This run uses the ASAP7 PDK with modified .lib files. The gates' delay, capacitance and power values were changed, so the results differ from those of the original ASAP7. The other PDK files (.lef, .gds, wire RC) are unchanged.

$ cat src/rtl/leaf_xbar_scheduler.sv
// leaf_xbar_scheduler: grant scheduler for a 5-port leaf crossbar.
// Requester 0 is the local GPU, requesters 1-4 are spine links. One flow is
// granted at a time (round-robin), routed up/down/drop by its destination
// group, and held until its burst completes, its request drops, or it is a
// drop route.
// Optional feature: define LEAF_XBAR_STARVE_GUARD_EN to add a per-requester
// wait counter that forces a long-waiting requester to win arbitration.
module leaf_xbar_scheduler #(
  parameter logic [3:0] GROUP_ID  = 4'b0100,
  parameter int         BURST_LEN = 4
) (
  input  logic        clk,
  input  logic        reset,
  input  logic        arb_enable,
  input  logic [4:0]  req,
  input  logic [29:0] dest_addr_flat,
  input  logic        beat_done,
  output logic [4:0]  gnt,
  output logic [2:0]  current_grant,
  output logic [1:0]  direction,
  output logic        busy,
  output logic [3:0]  beat_cnt
);

  localparam int NREQ = 5;

  typedef enum logic [1:0] {
    S_IDLE    = 2'd0,
    S_GRANT   = 2'd1,
    S_HOLD    = 2'd2,
    S_RELEASE = 2'd3
  } state_t;

  state_t      r_state;
  logic [4:0]  r_gnt;
  logic [2:0]  r_cg;
  logic [1:0]  r_dir;
  logic        r_busy;
  logic [3:0]  r_cnt;
  logic [2:0]  r_ptr;   // last winner; search starts at r_ptr+1
  logic [2:0]  r_win;   // winner of the active grant, kept for the pointer update

  logic [3:0]  w_sum;
  logic        w_rr_found;
  logic [2:0]  w_rr_win;
  logic        w_starve;
  logic [2:0]  w_starve_win;
  logic [2:0]  w_win;
  logic        w_take;
  logic [3:0]  w_grp;
  logic [1:0]  w_dir;
  logic [3:0]  w_cnt_nxt;
  logic        w_release;
  logic        w_unused_lsb;

  // Only the group field [5:2] of each destination takes part in routing.
  assign w_unused_lsb = ^{dest_addr_flat[25:24], dest_addr_flat[19:18],
                          dest_addr_flat[13:12], dest_addr_flat[7:6],
                          dest_addr_flat[1:0]};

  // Round-robin search: first requester found walking from r_ptr+1 modulo 5.
  always_comb begin
    w_rr_found = 1'b0;
    w_rr_win   = 3'd0;
    w_sum      = 4'd0;
    for (int k = 1; k <= NREQ; k++) begin
      w_sum = {1'b0, r_ptr} + 4'(k);
      if (w_sum >= 4'd5) w_sum = w_sum - 4'd5;
      if (!w_rr_found && req[w_sum[2:0]]) begin
        w_rr_found = 1'b1;
        w_rr_win   = w_sum[2:0];
      end
    end
  end

`ifdef LEAF_XBAR_STARVE_GUARD_EN
  logic [NREQ-1:0][5:0] r_wait;

  // Starving requester (waited 32+ cycles) overrides the pointer; lowest index wins.
  always_comb begin
    w_starve     = 1'b0;
    w_starve_win = 3'd0;
    for (int i = NREQ-1; i >= 0; i--) begin
      if (req[i] && r_wait[i][5]) begin
        w_starve     = 1'b1;
        w_starve_win = 3'(i);
      end
    end
  end

  // Wait counters: count cycles requesting without holding the grant, clear on win.
  always_ff @(posedge clk or posedge reset) begin
    if (reset) begin
      r_wait <= '0;
    end else begin
      for (int i = 0; i < NREQ; i++) begin
        if (r_state == S_IDLE && w_take && w_win == 3'(i))
          r_wait[i] <= 6'd0;
        else if (req[i] && !r_gnt[i] && r_wait[i] != 6'h3F)
          r_wait[i] <= r_wait[i] + 6'd1;
      end
    end
  end
`else
  assign w_starve     = 1'b0;
  assign w_starve_win = 3'd0;
`endif

  assign w_win  = w_starve ? w_starve_win : w_rr_win;
  assign w_take = arb_enable && w_rr_found;

  // Destination group of the candidate winner.
  always_comb begin
    w_grp = dest_addr_flat[5:2];
    case (w_win)
      3'd1:    w_grp = dest_addr_flat[11:8];
      3'd2:    w_grp = dest_addr_flat[17:14];
      3'd3:    w_grp = dest_addr_flat[23:20];
      3'd4:    w_grp = dest_addr_flat[29:26];
      default: w_grp = dest_addr_flat[5:2];
    endcase
  end

  // Route: GPU goes up unless local (drop); spines go down if local, else drop.
  always_comb begin
    if (w_win == 3'd0) w_dir = (w_grp == GROUP_ID) ? 2'b11 : 2'b01;
    else               w_dir = (w_grp == GROUP_ID) ? 2'b10 : 2'b11;
  end

  // Release is evaluated against the count including this cycle's beat.
  assign w_cnt_nxt = r_cnt + {3'd0, beat_done};
  assign w_release = (w_cnt_nxt >= 4'(BURST_LEN)) || !req[r_win] || (r_dir == 2'b11);

  // Scheduler FSM with registered grant outputs.
  always_ff @(posedge clk or posedge reset) begin
    if (reset) begin
      r_state <= S_IDLE;
      r_gnt   <= 5'd0;
      r_cg    <= 3'b111;
      r_dir   <= 2'b00;
      r_busy  <= 1'b0;
      r_cnt   <= 4'd0;
      r_ptr   <= 3'd4;
      r_win   <= 3'd0;
    end else begin
      unique case (r_state)
        S_IDLE: begin
          if (w_take) begin
            r_state <= S_GRANT;
            r_gnt   <= 5'd1 << w_win;
            r_cg    <= w_win;
            r_dir   <= w_dir;
            r_busy  <= 1'b1;
            r_cnt   <= 4'd0;
            r_win   <= w_win;
          end
        end
        S_GRANT: begin
          r_state <= S_HOLD;
          if (beat_done) r_cnt <= w_cnt_nxt;
        end
        S_HOLD: begin
          if (w_release) begin
            r_state <= S_RELEASE;
            r_gnt   <= 5'd0;
            r_cg    <= 3'b111;
            r_dir   <= 2'b00;
            r_busy  <= 1'b0;
            r_cnt   <= 4'd0;
          end else if (beat_done) begin
            r_cnt <= w_cnt_nxt;
          end
        end
        S_RELEASE: begin
          r_ptr   <= r_win;
          r_state <= S_IDLE;
        end
        default: r_state <= S_IDLE;
      endcase
    end
  end

  assign gnt           = r_gnt;
  assign current_grant = r_cg;
  assign direction     = r_dir;
  assign busy          = r_busy;
  assign beat_cnt      = r_cnt;

endmodule
$ cat config.mk
export PLATFORM = asap7
export DESIGN_NAME = leaf_xbar_scheduler
export DESIGN_NICKNAME = d
export VERILOG_FILES = /design/src/rtl/leaf_xbar_scheduler.sv
export SDC_FILE = /design/constraint.sdc
export NUM_CORES = 1
export LEC_CHECK = 0
export ABC_CLOCK_PERIOD_IN_PS = 240
export BC_NLDM_LIB_FILES = /design/modified/asap7sc7p5t_AO_RVT_FF_nldm_211120.lib /design/modified/asap7sc7p5t_INVBUF_RVT_FF_nldm_220122.lib /design/modified/asap7sc7p5t_OA_RVT_FF_nldm_211120.lib /design/modified/asap7sc7p5t_SIMPLE_RVT_FF_nldm_211120.lib /design/modified/asap7sc7p5t_SEQ_RVT_FF_nldm_220123.lib
export BUFFER_PORTS_ARGS = -buffer_cell BUFx2_ASAP7_75t_R
export CORE_MARGIN = 1
export CORE_UTILIZATION = 30
export CORNER = BC
export DETAILED_ROUTE_END_ITERATION = 6
export GPL_TIMING_DRIVEN = 0
export SLEW_MARGIN = 40
export SYNTH_ARGS = -nofsm -noshare
export SYNTH_HDL_FRONTEND = slang
export SYNTH_SLANG_ARGS = --single-unit
$ cat constraint.sdc
# times in ps, capacitances in fF
create_clock -name clk -period 240 [get_ports clk]
set_input_delay 48 -clock clk [delete_from_list [all_inputs] [get_ports clk]]
set_output_delay 48 -clock clk [all_outputs]
set_load 0.5 [all_outputs]
$ cat asap7_excerpts/config.mk
# Excerpt of asap7/config.mk
# The design's config.mk overrides what is set with ?=.
export DONT_USE_CELLS          = *x1p*_ASAP7* *xp*_ASAP7*
export DONT_USE_CELLS          += SDF* ICG*
export MIN_ROUTING_LAYER       ?= M2
export MIN_CLK_ROUTING_LAYER   ?= M4
export MAX_ROUTING_LAYER       ?= M7
$ cat asap7_excerpts/tech.lef
# Excerpt of asap7/lef/asap7_tech_1x_201209.lef
LAYER M1
  TYPE ROUTING ;
  DIRECTION VERTICAL ;
  PITCH 0.036 ;
  WIDTH 0.018 ;
END M1
LAYER M2
  TYPE ROUTING ;
  DIRECTION HORIZONTAL ;
  WIDTH 0.018 ;
  PITCH 0.045 0.036 ;
END M2
LAYER M3
  TYPE ROUTING ;
  DIRECTION VERTICAL ;
  PITCH 0.036 ;
  WIDTH 0.018 ;
END M3
LAYER M4
  TYPE ROUTING ;
  DIRECTION HORIZONTAL ;
  PITCH 0.048 ;
  WIDTH 0.024 ;
END M4
LAYER M5
  TYPE ROUTING ;
  DIRECTION VERTICAL ;
  PITCH 0.048 ;
  WIDTH 0.024 ;
END M5
LAYER M6
  TYPE ROUTING ;
  DIRECTION HORIZONTAL ;
  PITCH 0.064 ;
  WIDTH 0.032 ;
END M6
LAYER M7
  TYPE ROUTING ;
  DIRECTION VERTICAL ;
  PITCH 0.064 ;
  WIDTH 0.032 ;
  TYPE ROUTING ;
  DIRECTION VERTICAL ;
END M7
# Excerpt of asap7/lef/asap7sc7p5t_28_R_1x_220121a.lef
SITE asap7sc7p5t
  CLASS CORE ;
  SIZE 0.054 BY 0.270 ;
END asap7sc7p5t
$ cat asap7_excerpts/setRC.tcl
# Excerpt of asap7/setRC.tcl
# Resistance in kohm and capacitance in fF, per um of wire. Final timing uses extracted values instead.
set_layer_rc -layer M2 -resistance 4.62311E-02 -capacitance 1.84542E-01
set_layer_rc -layer M3 -resistance 3.63251E-02 -capacitance 1.53955E-01
set_layer_rc -layer M4 -resistance 2.03083E-02 -capacitance 1.89434E-01
set_layer_rc -layer M5 -resistance 1.93005E-02 -capacitance 1.71593E-01
set_layer_rc -layer M6 -resistance 1.18619E-02 -capacitance 1.76146E-01
set_layer_rc -layer M7 -resistance 1.25311E-02 -capacitance 1.47030E-01
set_wire_rc -signal -resistance 3.23151E-02 -capacitance 1.73323E-01
set_wire_rc -clock -resistance 5.13971E-02 -capacitance 1.44549E-01
$ cat asap7_excerpts/modified/cells.lib
/* Modified .lib (not the original ASAP7 values) */
/* An excerpt, not the whole library; the values are the modified ones that the flow read. It holds,
   for a selection of cell families, the type with the most total area after synthesis. It also
   covers part of the worst setup path after layout. Some of that path's arcs have their delay
   table, with only the index points near the path's slews and loads. Where several tables fit an
   arc's edges, the slowest sets its delay; tables that set no delay on this path are left out.
   Further tables are examples, with their first few index points only. All files have the units and
   conditions of the first. Other cells, attributes and tables are omitted. */
/* /design/modified/asap7sc7p5t_AO_RVT_FF_nldm_211120.lib (modified) */
library (asap7sc7p5t_AO_RVT_FF_nldm_211120) {
  delay_model : table_lookup;
  capacitive_load_unit (1,ff);
  leakage_power_unit : "1pW";
  time_unit : "1ps";
  voltage_unit : "1V";
  input_threshold_pct_fall : 50;
  input_threshold_pct_rise : 50;
  nom_voltage : 0.77;
  output_threshold_pct_fall : 50;
  output_threshold_pct_rise : 50;
  slew_lower_threshold_pct_fall : 10;
  slew_lower_threshold_pct_rise : 10;
  slew_upper_threshold_pct_fall : 90;
  slew_upper_threshold_pct_rise : 90;
  lu_table_template (delay_template_7x7_x1) {
    variable_1 : input_net_transition;
    variable_2 : total_output_net_capacitance;
  }
  power_lut_template (power_template_7x7_x1) {
    variable_1 : input_transition_time;
    variable_2 : total_output_net_capacitance;
  }
  cell (AO21x1_ASAP7_75t_R) {
    area : 0.08748;
    leakage_power () {
      value : 85.2957;
    }
    pin (Y) {
      direction : output;
      function : "(A1 * A2) + (B)";
      internal_power () {
        related_pin : "B";
        when : "(!A1 * !A2)";
        rise_power (power_template_7x7_x1) {
          index_1 ("5, 10");
          index_2 ("0.72, 1.44, 2.88");
          values ( \
            "0.140756, 0.147378, 0.153121", \
            "0.133998, 0.139447, 0.14539" \
          );
        }
      }
    }
    pin (A1) {
      direction : input;
      capacitance : 0.644808;
      rise_capacitance : 0.644808;
      fall_capacitance : 0.636061;
    }
    pin (A2) {
      direction : input;
      capacitance : 0.65954;
      rise_capacitance : 0.65954;
      fall_capacitance : 0.659361;
    }
    pin (B) {
      direction : input;
      capacitance : 0.659842;
      rise_capacitance : 0.651891;
      fall_capacitance : 0.659842;
    }
  }
  cell (AO221x1_ASAP7_75t_R) {
    area : 0.1458;
    pin (Y) {
      direction : output;
      function : "(A1 * A2) + (B1 * B2) + (C)";
      timing () {
        related_pin : "A1";
        timing_sense : positive_unate;
        timing_type : combinational;
        when : "(A2 * B1 * !B2 * !C)";
        cell_fall (delay_template_7x7_x1) {
          index_1 ("5, 10");
          index_2 ("1.44, 2.88");
          values ( \
            "13.8146, 16.3636", \
            "14.3806, 16.9339" \
          );
        }
      }
    }
    pin (A1) {
      direction : input;
      capacitance : 0.545374;
      rise_capacitance : 0.537555;
      fall_capacitance : 0.545374;
    }
    pin (A2) {
      direction : input;
      capacitance : 0.50982;
      rise_capacitance : 0.506863;
      fall_capacitance : 0.50982;
    }
    pin (B1) {
      direction : input;
      capacitance : 0.593252;
      rise_capacitance : 0.593238;
      fall_capacitance : 0.593252;
    }
    pin (B2) {
      direction : input;
      capacitance : 0.559089;
      rise_capacitance : 0.559089;
      fall_capacitance : 0.553811;
    }
    pin (C) {
      direction : input;
      capacitance : 0.555788;
      rise_capacitance : 0.547756;
      fall_capacitance : 0.555788;
    }
  }
}
/* /design/modified/asap7sc7p5t_INVBUF_RVT_FF_nldm_220122.lib (modified) */
library (asap7sc7p5t_INVBUF_RVT_FF_nldm_211120) {
  lu_table_template (delay_template_7x7_x1) {
    variable_1 : input_net_transition;
    variable_2 : total_output_net_capacitance;
  }
  cell (BUFx2_ASAP7_75t_R) {
    area : 0.0729;
    leakage_power () {
      value : 106.984;
    }
    pin (Y) {
      direction : output;
      function : "A";
    }
    pin (A) {
      direction : input;
      capacitance : 0.773236;
      rise_capacitance : 0.773236;
      fall_capacitance : 0.772786;
    }
  }
  cell (BUFx3_ASAP7_75t_R) {
    area : 0.08748;
    pin (Y) {
      direction : output;
      function : "A";
      timing () {
        related_pin : "A";
        timing_sense : positive_unate;
        timing_type : combinational;
        cell_fall (delay_template_7x7_x1) {
          index_1 ("20, 40");
          index_2 ("1.44, 2.88, 5.76");
          values ( \
            "11.474, 12.5673, 14.4133", \
            "14.5907, 15.7716, 17.6994" \
          );
        }
      }
    }
    pin (A) {
      direction : input;
      capacitance : 0.929307;
      rise_capacitance : 0.92911;
      fall_capacitance : 0.929307;
    }
  }
  cell (INVx1_ASAP7_75t_R) {
    area : 0.04374;
    leakage_power () {
      value : 33.9208;
    }
    pin (Y) {
      direction : output;
      function : "!A";
      timing () {
        related_pin : "A";
        timing_sense : negative_unate;
        timing_type : combinational;
        cell_rise (delay_template_7x7_x1) {
          index_1 ("5, 10");
          index_2 ("0.72, 1.44, 2.88");
          values ( \
            "3.55216, 4.90282, 7.54763", \
            "4.56302, 6.05296, 8.68586" \
          );
        }
      }
    }
    pin (A) {
      direction : input;
      capacitance : 0.663205;
      rise_capacitance : 0.663168;
      fall_capacitance : 0.663205;
    }
  }
}
/* /design/modified/asap7sc7p5t_OA_RVT_FF_nldm_211120.lib (modified) */
library (asap7sc7p5t_OA_RVT_FF_nldm_211120) {
  lu_table_template (delay_template_7x7_x1) {
    variable_1 : input_net_transition;
    variable_2 : total_output_net_capacitance;
  }
  cell (OA211x2_ASAP7_75t_R) {
    area : 0.11664;
    pin (Y) {
      direction : output;
      function : "(A1 * B * C) + (A2 * B * C)";
      timing () {
        related_pin : "A2";
        timing_sense : positive_unate;
        timing_type : combinational;
        cell_rise (delay_template_7x7_x1) {
          index_1 ("10, 20");
          index_2 ("1.44, 2.88, 5.76, 11.52");
          values ( \
            "20.1129, 22.9737, 27.7527, 36.0549", \
            "22.9453, 25.7867, 30.5321, 38.8452" \
          );
        }
      }
    }
    pin (A1) {
      direction : input;
      capacitance : 0.535754;
      rise_capacitance : 0.531273;
      fall_capacitance : 0.535754;
    }
    pin (A2) {
      direction : input;
      capacitance : 0.564715;
      rise_capacitance : 0.564366;
      fall_capacitance : 0.564715;
    }
    pin (B) {
      direction : input;
      capacitance : 0.432647;
      rise_capacitance : 0.432647;
      fall_capacitance : 0.425988;
    }
    pin (C) {
      direction : input;
      capacitance : 0.442788;
      rise_capacitance : 0.442788;
      fall_capacitance : 0.434751;
    }
  }
  cell (OA31x2_ASAP7_75t_R) {
    area : 0.2187;
    leakage_power () {
      value : 104.185;
    }
    pin (Y) {
      direction : output;
      function : "(A1 * B1) + (A2 * B1) + (A3 * B1)";
    }
    pin (A1) {
      direction : input;
      capacitance : 0.96709;
      rise_capacitance : 0.949144;
      fall_capacitance : 0.96709;
    }
    pin (A2) {
      direction : input;
      capacitance : 0.971354;
      rise_capacitance : 0.955601;
      fall_capacitance : 0.971354;
    }
    pin (A3) {
      direction : input;
      capacitance : 1.1471;
      rise_capacitance : 1.1471;
      fall_capacitance : 1.14553;
    }
    pin (B1) {
      direction : input;
      capacitance : 0.550602;
      rise_capacitance : 0.550602;
      fall_capacitance : 0.543154;
    }
  }
}
/* /design/modified/asap7sc7p5t_SIMPLE_RVT_FF_nldm_211120.lib (modified) */
library (asap7sc7p5t_SIMPLE_RVT_FF_nldm_250407) {
  lu_table_template (delay_template_7x7) {
    variable_1 : input_net_transition;
    variable_2 : total_output_net_capacitance;
  }
  power_lut_template (power_template_7x7) {
    variable_1 : input_transition_time;
    variable_2 : total_output_net_capacitance;
  }
  cell (AND2x2_ASAP7_75t_R) {
    area : 0.08748;
    cell_leakage_power : 56.6615;
    leakage_power () {
      value : 56.6615;
    }
    pin (Y) {
      direction : output;
      function : "(A * B)";
      timing () {
        related_pin : "B";
        timing_sense : positive_unate;
        timing_type : combinational;
        cell_fall (delay_template_7x7) {
          index_1 ("20, 40");
          index_2 ("1.44, 2.88");
          values ( \
            "12.2002, 13.6485", \
            "15.3267, 16.8666" \
          );
        }
      }
      internal_power () {
        related_pin : "B";
        rise_power (power_template_7x7) {
          index_1 ("5, 10, 20");
          index_2 ("1.44, 2.88");
          values ( \
            "0.825788, 0.853364", \
            "0.813301, 0.837405", \
            "0.797587, 0.812496" \
          );
        }
      }
    }
    pin (A) {
      direction : input;
      capacitance : 0.554216;
      rise_capacitance : 0.554216;
      fall_capacitance : 0.543151;
    }
    pin (B) {
      direction : input;
      capacitance : 0.565471;
      rise_capacitance : 0.564616;
      fall_capacitance : 0.565471;
    }
  }
  cell (MAJx2_ASAP7_75t_R) {
    area : 0.13122;
    cell_leakage_power : 86.049;
    leakage_power () {
      value : 86.049;
    }
    pin (Y) {
      direction : output;
      function : "(A * B) + (A * C) + (B * C)";
      timing () {
        related_pin : "A";
        timing_sense : positive_unate;
        timing_type : combinational;
        cell_rise (delay_template_7x7) {
          index_1 ("5, 10, 20");
          index_2 ("1.44, 2.88, 5.76");
          values ( \
            "13.3966, 15.4693, 19.015", \
            "14.561, 16.6304, 20.1674", \
            "16.8642, 18.9274, 22.4562" \
          );
        }
      }
    }
    pin (A) {
      direction : input;
      capacitance : 0.706295;
      rise_capacitance : 0.706295;
      fall_capacitance : 0.705968;
    }
    pin (B) {
      direction : input;
      capacitance : 1.33825;
      rise_capacitance : 1.32643;
      fall_capacitance : 1.33825;
    }
    pin (C) {
      direction : input;
      capacitance : 1.15245;
      rise_capacitance : 1.14973;
      fall_capacitance : 1.15245;
    }
  }
  cell (NAND2x1_ASAP7_75t_R) {
    area : 0.08748;
    cell_leakage_power : 62.0694;
    leakage_power () {
      value : 62.0694;
    }
    pin (Y) {
      direction : output;
      function : "(!A) + (!B)";
    }
    pin (A) {
      direction : input;
      capacitance : 1.26241;
      rise_capacitance : 1.26241;
      fall_capacitance : 1.22301;
    }
    pin (B) {
      direction : input;
      capacitance : 1.26424;
      rise_capacitance : 1.26236;
      fall_capacitance : 1.26424;
    }
  }
  cell (NAND2x2_ASAP7_75t_R) {
    area : 0.1458;
    pin (Y) {
      direction : output;
      function : "(!A) + (!B)";
      timing () {
        related_pin : "B";
        timing_sense : negative_unate;
        timing_type : combinational;
        cell_rise (delay_template_7x7) {
          index_1 ("5, 10, 20");
          index_2 ("1.44, 2.88, 5.76");
          values ( \
            "6.08885, 8.10479, 11.9358", \
            "7.60605, 9.64022, 13.4894", \
            "9.76349, 12.4462, 16.7213" \
          );
        }
      }
    }
    pin (A) {
      direction : input;
      capacitance : 2.45594;
      rise_capacitance : 2.45594;
      fall_capacitance : 2.38234;
    }
    pin (B) {
      direction : input;
      capacitance : 2.59946;
      rise_capacitance : 2.595;
      fall_capacitance : 2.59946;
    }
  }
  cell (NOR3x2_ASAP7_75t_R) {
    area : 0.2916;
    cell_leakage_power : 67.8813;
    leakage_power () {
      value : 67.8813;
    }
    pin (Y) {
      direction : output;
      function : "(!A * !B * !C)";
      timing () {
        related_pin : "A";
        timing_sense : negative_unate;
        timing_type : combinational;
        cell_fall (delay_template_7x7) {
          index_1 ("10, 20");
          index_2 ("2.88, 5.76, 11.52");
          values ( \
            "10.2311, 13.8524, 20.7942", \
            "12.7746, 16.8942, 23.8987" \
          );
        }
      }
    }
    pin (A) {
      direction : input;
      capacitance : 3.13251;
      rise_capacitance : 3.13251;
      fall_capacitance : 3.12115;
    }
    pin (B) {
      direction : input;
      capacitance : 3.06228;
      rise_capacitance : 2.95519;
      fall_capacitance : 3.06228;
    }
    pin (C) {
      direction : input;
      capacitance : 2.84243;
      rise_capacitance : 2.72691;
      fall_capacitance : 2.84243;
    }
  }
  cell (OR2x2_ASAP7_75t_R) {
    area : 0.08748;
    pin (Y) {
      direction : output;
      function : "(A) + (B)";
      timing () {
        related_pin : "B";
        timing_sense : positive_unate;
        timing_type : combinational;
        cell_fall (delay_template_7x7) {
          index_1 ("5, 10");
          index_2 ("1.44, 2.88");
          values ( \
            "9.735, 11.2034", \
            "10.6294, 12.1004" \
          );
        }
      }
    }
    pin (A) {
      direction : input;
      capacitance : 0.654496;
      rise_capacitance : 0.640123;
      fall_capacitance : 0.654496;
    }
    pin (B) {
      direction : input;
      capacitance : 0.652128;
      rise_capacitance : 0.652128;
      fall_capacitance : 0.651477;
    }
  }
  cell (OR3x1_ASAP7_75t_R) {
    area : 0.08748;
    cell_leakage_power : 50.2366;
    leakage_power () {
      value : 50.2366;
    }
    pin (Y) {
      direction : output;
      function : "(A) + (B) + (C)";
    }
    pin (A) {
      direction : input;
      capacitance : 0.745212;
      rise_capacitance : 0.745212;
      fall_capacitance : 0.743812;
    }
    pin (B) {
      direction : input;
      capacitance : 0.699033;
      rise_capacitance : 0.685664;
      fall_capacitance : 0.699033;
    }
    pin (C) {
      direction : input;
      capacitance : 0.736746;
      rise_capacitance : 0.721806;
      fall_capacitance : 0.736746;
    }
  }
  cell (TIEHIx1_ASAP7_75t_R) {
    area : 0.04374;
    cell_leakage_power : 0.579447;
    leakage_power () {
      value : 0.579447;
    }
    pin (H) {
      direction : output;
      function : "1";
    }
  }
  cell (XNOR2x2_ASAP7_75t_R) {
    area : 0.16038;
    cell_leakage_power : 108.055;
    leakage_power () {
      value : 108.055;
    }
    pin (Y) {
      direction : output;
      function : "(A * B) + (!A * !B)";
      timing () {
        related_pin : "A";
        timing_sense : non_unate;
        timing_type : combinational;
        cell_rise (delay_template_7x7) {
          index_1 ("5, 10, 20");
          index_2 ("1.44, 2.88");
          values ( \
            "22.3941, 24.8429", \
            "23.642, 26.0966", \
            "25.8259, 28.2774" \
          );
        }
      }
    }
    pin (A) {
      direction : input;
      capacitance : 1.10388;
      rise_capacitance : 1.09735;
      fall_capacitance : 1.10388;
    }
    pin (B) {
      direction : input;
      capacitance : 1.03463;
      rise_capacitance : 1.03463;
      fall_capacitance : 0.936581;
    }
  }
}
/* /design/modified/asap7sc7p5t_SEQ_RVT_FF_nldm_220123.lib (modified) */
library (asap7sc7p5t_SEQ_RVT_FF_nldm_220123) {
  lu_table_template (delay_template_7x7) {
    variable_1 : input_net_transition;
    variable_2 : total_output_net_capacitance;
  }
  power_lut_template (passive_power_template_7x1) {
    variable_1 : input_transition_time;
  }
  cell (DFFASRHQNx1_ASAP7_75t_R) {
    area : 0.37908;
    leakage_power () {
      value : 146.817;
    }
    pin (QN) {
      direction : output;
      function : "IQN";
      timing () {
        related_pin : "CLK";
        timing_sense : non_unate;
        timing_type : rising_edge;
        cell_fall (delay_template_7x7) {
          index_1 ("10, 20, 40");
          index_2 ("1.44, 2.88, 5.76");
          values ( \
            "43.2372, 49.7433, 59.6626", \
            "46.1171, 52.6321, 62.5519", \
            "50.3883, 56.8938, 66.8217" \
          );
        }
      }
    }
    pin (CLK) {
      direction : input;
      capacitance : 0.472963;
      rise_capacitance : 0.472963;
      fall_capacitance : 0.472781;
      internal_power () {
        when : "(!D * !RESETN * !SETN * !QN)";
        rise_power (passive_power_template_7x1) {
          index_1 ("5, 10");
          values ( \
            "0.351225, 0.346143" \
          );
        }
      }
    }
    pin (D) {
      direction : input;
      capacitance : 0.586023;
      rise_capacitance : 0.586023;
      fall_capacitance : 0.58328;
    }
    pin (RESETN) {
      direction : input;
      capacitance : 0.754734;
      rise_capacitance : 0.754734;
      fall_capacitance : 0.752285;
    }
    pin (SETN) {
      direction : input;
      capacitance : 1.09459;
      rise_capacitance : 1.09238;
      fall_capacitance : 1.09459;
    }
    ff (IQN,IQNN) {
      clear : "!SETN";
      clocked_on : "CLK";
      next_state : "!D";
      preset : "!RESETN";
    }
  }
}
(results with the modified .lib)
* Use of the excerpt's cells after synthesis
** Instances and area
- DFFASRHQNx1 :: count 23, area 8.719 µm²
- AND2x2 :: count 27, area 2.362 µm²
- AO21x1 :: count 18, area 1.575 µm²
- NAND2x1 :: count 18, area 1.575 µm²
- INVx1 :: count 25, area 1.094 µm²
- OA31x2 :: count 5, area 1.094 µm²
- OR3x1 :: count 11, area 0.962 µm²
- OA211x2 :: count 7, area 0.816 µm²
- BUFx2 :: count 10, area 0.729 µm²
- NOR3x2 :: count 2, area 0.583 µm²
- XNOR2x2 :: count 3, area 0.481 µm²
- OR2x2 :: count 4, area 0.350 µm²
- AO221x1 :: count 2, area 0.292 µm²
- NAND2x2 :: count 1, area 0.146 µm²
- MAJx2 :: count 1, area 0.131 µm²
- TIEHIx1 :: count 1, area 0.044 µm²
- types not in the excerpt (22) :: count 92, area 10.614 µm²
- total :: count 250, area 31.566 µm²

* Cell delays on the worst setup path of the routed design
Extracted parasitics: loads include the wires, and delays are computed at the effective capacitance, not at the whole load.
** Start of the path
- Path type :: flip-flop to flip-flop
- Clock arrival at the launching flip-flop :: 24.4 ps
** Arc by arc
- DFFASRHQNx1 :: arc CLK to QN, edges rise to fall, input wire delay 0.0 ps, input slew 18.7 ps, load 2.80 fF, cell delay 51.7 ps, arrival at the output 76.1 ps
- BUFx3 :: arc A to Y, edges fall to fall, input wire delay 0.5 ps, input slew 27.7 ps, load 2.81 fF, cell delay 13.6 ps, arrival at the output 90.2 ps
- OR2x2 :: arc B to Y, edges fall to fall, input wire delay 0.3 ps, input slew 6.2 ps, load 0.74 fF, cell delay 9.2 ps, arrival at the output 99.7 ps
- AO21x1 :: arc B to Y, edges fall to fall, input wire delay 0.1 ps, input slew 3.7 ps, load 1.62 fF, cell delay 10.4 ps, arrival at the output 110.1 ps
- OA211x2 :: arc B to Y, edges fall to fall, input wire delay 0.1 ps, input slew 7.0 ps, load 4.29 fF, cell delay 31.2 ps, arrival at the output 141.4 ps
- NOR3x2 :: arc A to Y, edges fall to rise, input wire delay 0.4 ps, input slew 19.0 ps, load 2.71 fF, cell delay 11.9 ps, arrival at the output 153.6 ps
- OA31x2 :: arc B1 to Y, edges rise to rise, input wire delay 0.2 ps, input slew 16.7 ps, load 1.85 fF, cell delay 24.2 ps, arrival at the output 178.1 ps
- OA211x2 :: arc A2 to Y, edges rise to rise, input wire delay 0.1 ps, input slew 11.0 ps, load 3.96 fF, cell delay 24.9 ps, arrival at the output 203.1 ps
- NOR3x2 :: arc A to Y, edges rise to fall, input wire delay 0.2 ps, input slew 18.0 ps, load 4.46 fF, cell delay 14.3 ps, arrival at the output 217.6 ps
- AND2x2 :: arc B to Y, edges fall to fall, input wire delay 0.3 ps, input slew 21.0 ps, load 1.25 fF, cell delay 12.1 ps, arrival at the output 230.1 ps
- AO221x1 :: arc A1 to Y, edges fall to fall, input wire delay 0.1 ps, input slew 4.5 ps, load 1.80 fF, cell delay 14.3 ps, arrival at the output 244.5 ps
- OR4x1 :: arc A to Y, edges fall to fall, input wire delay 0.2 ps, input slew 8.7 ps, load 2.72 fF, cell delay 17.6 ps, arrival at the output 262.2 ps
- NAND2x2 :: arc B to Y, edges fall to rise, input wire delay 0.2 ps, input slew 12.3 ps, load 0.67 fF, cell delay 6.9 ps, arrival at the output 269.4 ps
** At the end point
- Data arrival time :: 269.4 ps
- Required time :: 251.0 ps
- Setup slack :: -18.5 ps

(results with the modified .lib)
==> out/metrics.csv <==
metric;value;unit
hold_violations;0;
clock-sinks;23;
fin_nets;381;
wirelength;740;µm
synth.yosys.warnings;1;
p_clk_share;3.2;%
cts-root-buf;BUFx2;
rsz0062_at_grt;true;
dp_cells;389;
worstPathMaxFanout;6;
netlist_area;31.57;µm²
share_seq_of_total_power;13.2;%
clk_pin_slew;19;ps
yosysUniqueCellTypes;38;
arrival;269;ps
hold_ws;33.53;ps
final_cell_mix;BUFx2, AND2x2, BUFx3, INVx1;
p_switching;0.8298;mW
drive_gt1_share;43.99;%
fin_ws;-18.46;ps
vias;2768;
critical_path_class;flip-flop to flip-flop;
max-vdd-ir-drop;10.17;mV
firstDrtPassIters;3;
hpwl;571.6;µm
power_switching_share;40.99;%
clock_latency;24;ps
final_cells;415;
start_util;30.96;%
grt_pass1_vias;2702;
die_h;12.26;µm
tightest_slew;99.49;ps
post-route-min-period;258.5;ps
ys_seq_area_share;27.62;%
ys_ff_latch;23;
drt_iter0_drc;88;
grt_overflow_total;0;
fp.coreArea;102.0;µm²
postSynthCellCount;250;
syn_area_per_cell;0.1263;µm²
die_x;12.26;µm
vias_per_cell;6.670;
grt_max_degree;24;
dp_slack;-41.01;ps
ios;54;
finalSetupTns;-28.34;ps
hold_buffers;0;
intPower;1.194;mW
fillers;528;
regArea;8.719;µm²
cts_made_buffers;3;
cts.htree.levels;1;
diodes;0;
p_per_area;49850;nW/µm²
finalMaxSlewViolations;0;
fmax;3.869;GHz
dieArea;150.2;µm²
setup_viol;2;
fin_util;39.83;%
required;251;ps
area_growth;28.64;%
drc;0;
finalCritPeriodShare;107.7;%
multi_input_area;21.14;µm²
violations;setup timing;
final_common_cell;BUFx2;
portBuffers;43;
row_count;37;
p_comb_share;83.6;%
grt_pass1_wl;1.223;mm
skew;2.265;ps
grt_usage;6.084;%
leakagePower;20.17;nW
crit_path_end_kind;flip-flop;
wl_per_cell;1.783;µm
final_area;40.61;µm²
cts_tree;done;
maxCapViolations;0;
ant_nets;0;
hold_path_class;input pin to flip-flop;
dpl_cell_area;37.82;µm²
status;finished, violations left;
start_kind;flip-flop;
slew_headroom;68.91;%
clock_path_buffers;2;
power;2.024;mW
globalplace.congestion;0.5251;
registers in the layout, summed over array words and instances (netlist names):
signal         count
direction          2
r_state            2
gnt                5
beat_cnt           4
busy               1
current_grant      3
r_ptr              3
r_win              3
cell usage after synthesis:
cell | count | area, µm²
NOR2x1 | 3 | 0.2624
XNOR2x2 | 3 | 0.4811
OR2x2 | 4 | 0.3499
MAJx2 | 1 | 0.1312
XOR2x2 | 1 | 0.1604
OAI21x1 | 2 | 0.2333
AO21x1 | 18 | 1.575
OAI22x1 | 3 | 0.4374
AO211x2 | 1 | 0.2333
AOI22x1 | 1 | 0.1458
INVx2 | 1 | 0.05832
AO22x2 | 1 | 0.1458
AND4x1 | 8 | 0.8165
NAND2x1 | 18 | 1.575
NAND2x2 | 1 | 0.1458
AND2x2 | 27 | 2.362
INVx1 | 25 | 1.094
AO32x1 | 8 | 0.9331
AOI21x1 | 10 | 1.166
DFFASRHQNx1 | 23 | 8.719
OA22x2 | 3 | 0.4374
OA31x2 | 5 | 1.094
AO31x2 | 2 | 0.4666
NOR3x1 | 1 | 0.1604
NAND3x1 | 2 | 0.3208
OA211x2 | 7 | 0.8165
OR4x1 | 9 | 0.9185
AO221x1 | 2 | 0.2916
OR5x1 | 2 | 0.2333
BUFx2 | 10 | 0.7290
AO22x1 | 2 | 0.2624
AOI211x1 | 4 | 0.6998
NOR3x2 | 2 | 0.5832
OA21x2 | 6 | 0.6124
TIEHIx1 | 1 | 0.04374
AND3x1 | 21 | 1.837
OR3x1 | 11 | 0.9623
INVx3 | 1 | 0.07290
critical path, cell delays in order, from the launching register on:
cell and delay [ps]:
DFFASRHQNx1 52, BUFx3 14, OR2x2 9, AO21x1 10, OA211x2 31, NOR3x2 12, OA31x2 24, OA211x2 25
NOR3x2 14, AND2x2 12, AO221x1 14, OR4x1 18, NAND2x2 7
power by group through the flow:
stage / registers, mW / logic (mW) / clock network (mW)
finish: 0.267 / 1.69 / 0.0657
global placement: 0.281 / 1.44 / 0
CTS: 0.268 / 1.66 / 0.0667
floorplan: 0.273 / 1.29 / 0
detailed placement: 0.282 / 1.45 / 0
global route: 0.272 / 1.75 / 0.0713
cell families after synthesis:
| logic type | synth area share [%] |
|---|---|
| simple gates | 33.35 |
| compound gates | 30.25 |
| buf+inv | 6.189 |
| flops | 27.62 |
| xor+xnor | 2.032 |
| fa+ha+maj | 0.4157 |
| other cells | 0.1386 |
timing repair:
action,4_1_cts,5_1_grt
resized for setup,13,6
setup buffers,20,2
pin swaps,11,11
setup endpoints to repair,14,10
layout make-up:
cell class | count | area share [%]
clock inverter | 1 | 0.1077
timing repair buffer | 65 | 12.60
inverter | 27 | 3.088
multi-input combinational | 189 | 52.06
tie | 23 | 2.478
sequential | 23 | 21.47
tap | 74 | 5.314
buffer | 10 | 2.334
clock buffer | 3 | 0.5386
path summary, 6_finish.rpt:
check                                 startpoint               end  slack, ps  cells past startpoint
worst min register to register  current_grant[0]  current_grant[0]         36                      1
worst max register to register          r_ptr[1]      direction[1]        -18                     12
min in group asynchronous                  reset       beat_cnt[3]         37                      2
worst min-delay path                   beat_done       beat_cnt[0]         34                      3
worst max-delay path                    r_ptr[1]      direction[1]        -18                     12
max in group asynchronous                  reset          r_ptr[2]        157                      2
metal layers:
metal | wire (µm) | vias up | track usage, %
M3 | 368 | 159 | 12.29
M5 | 25 | 0 | 1.354
M2 | 280 | 1504 | 14.46
M1 | - | 1069 | -
M4 | 66 | 36 | 1.443
M6 | 0 | 0 | 0
M7 | 0 | - | 0
Note: power is estimated with default switching activity, not from simulation.
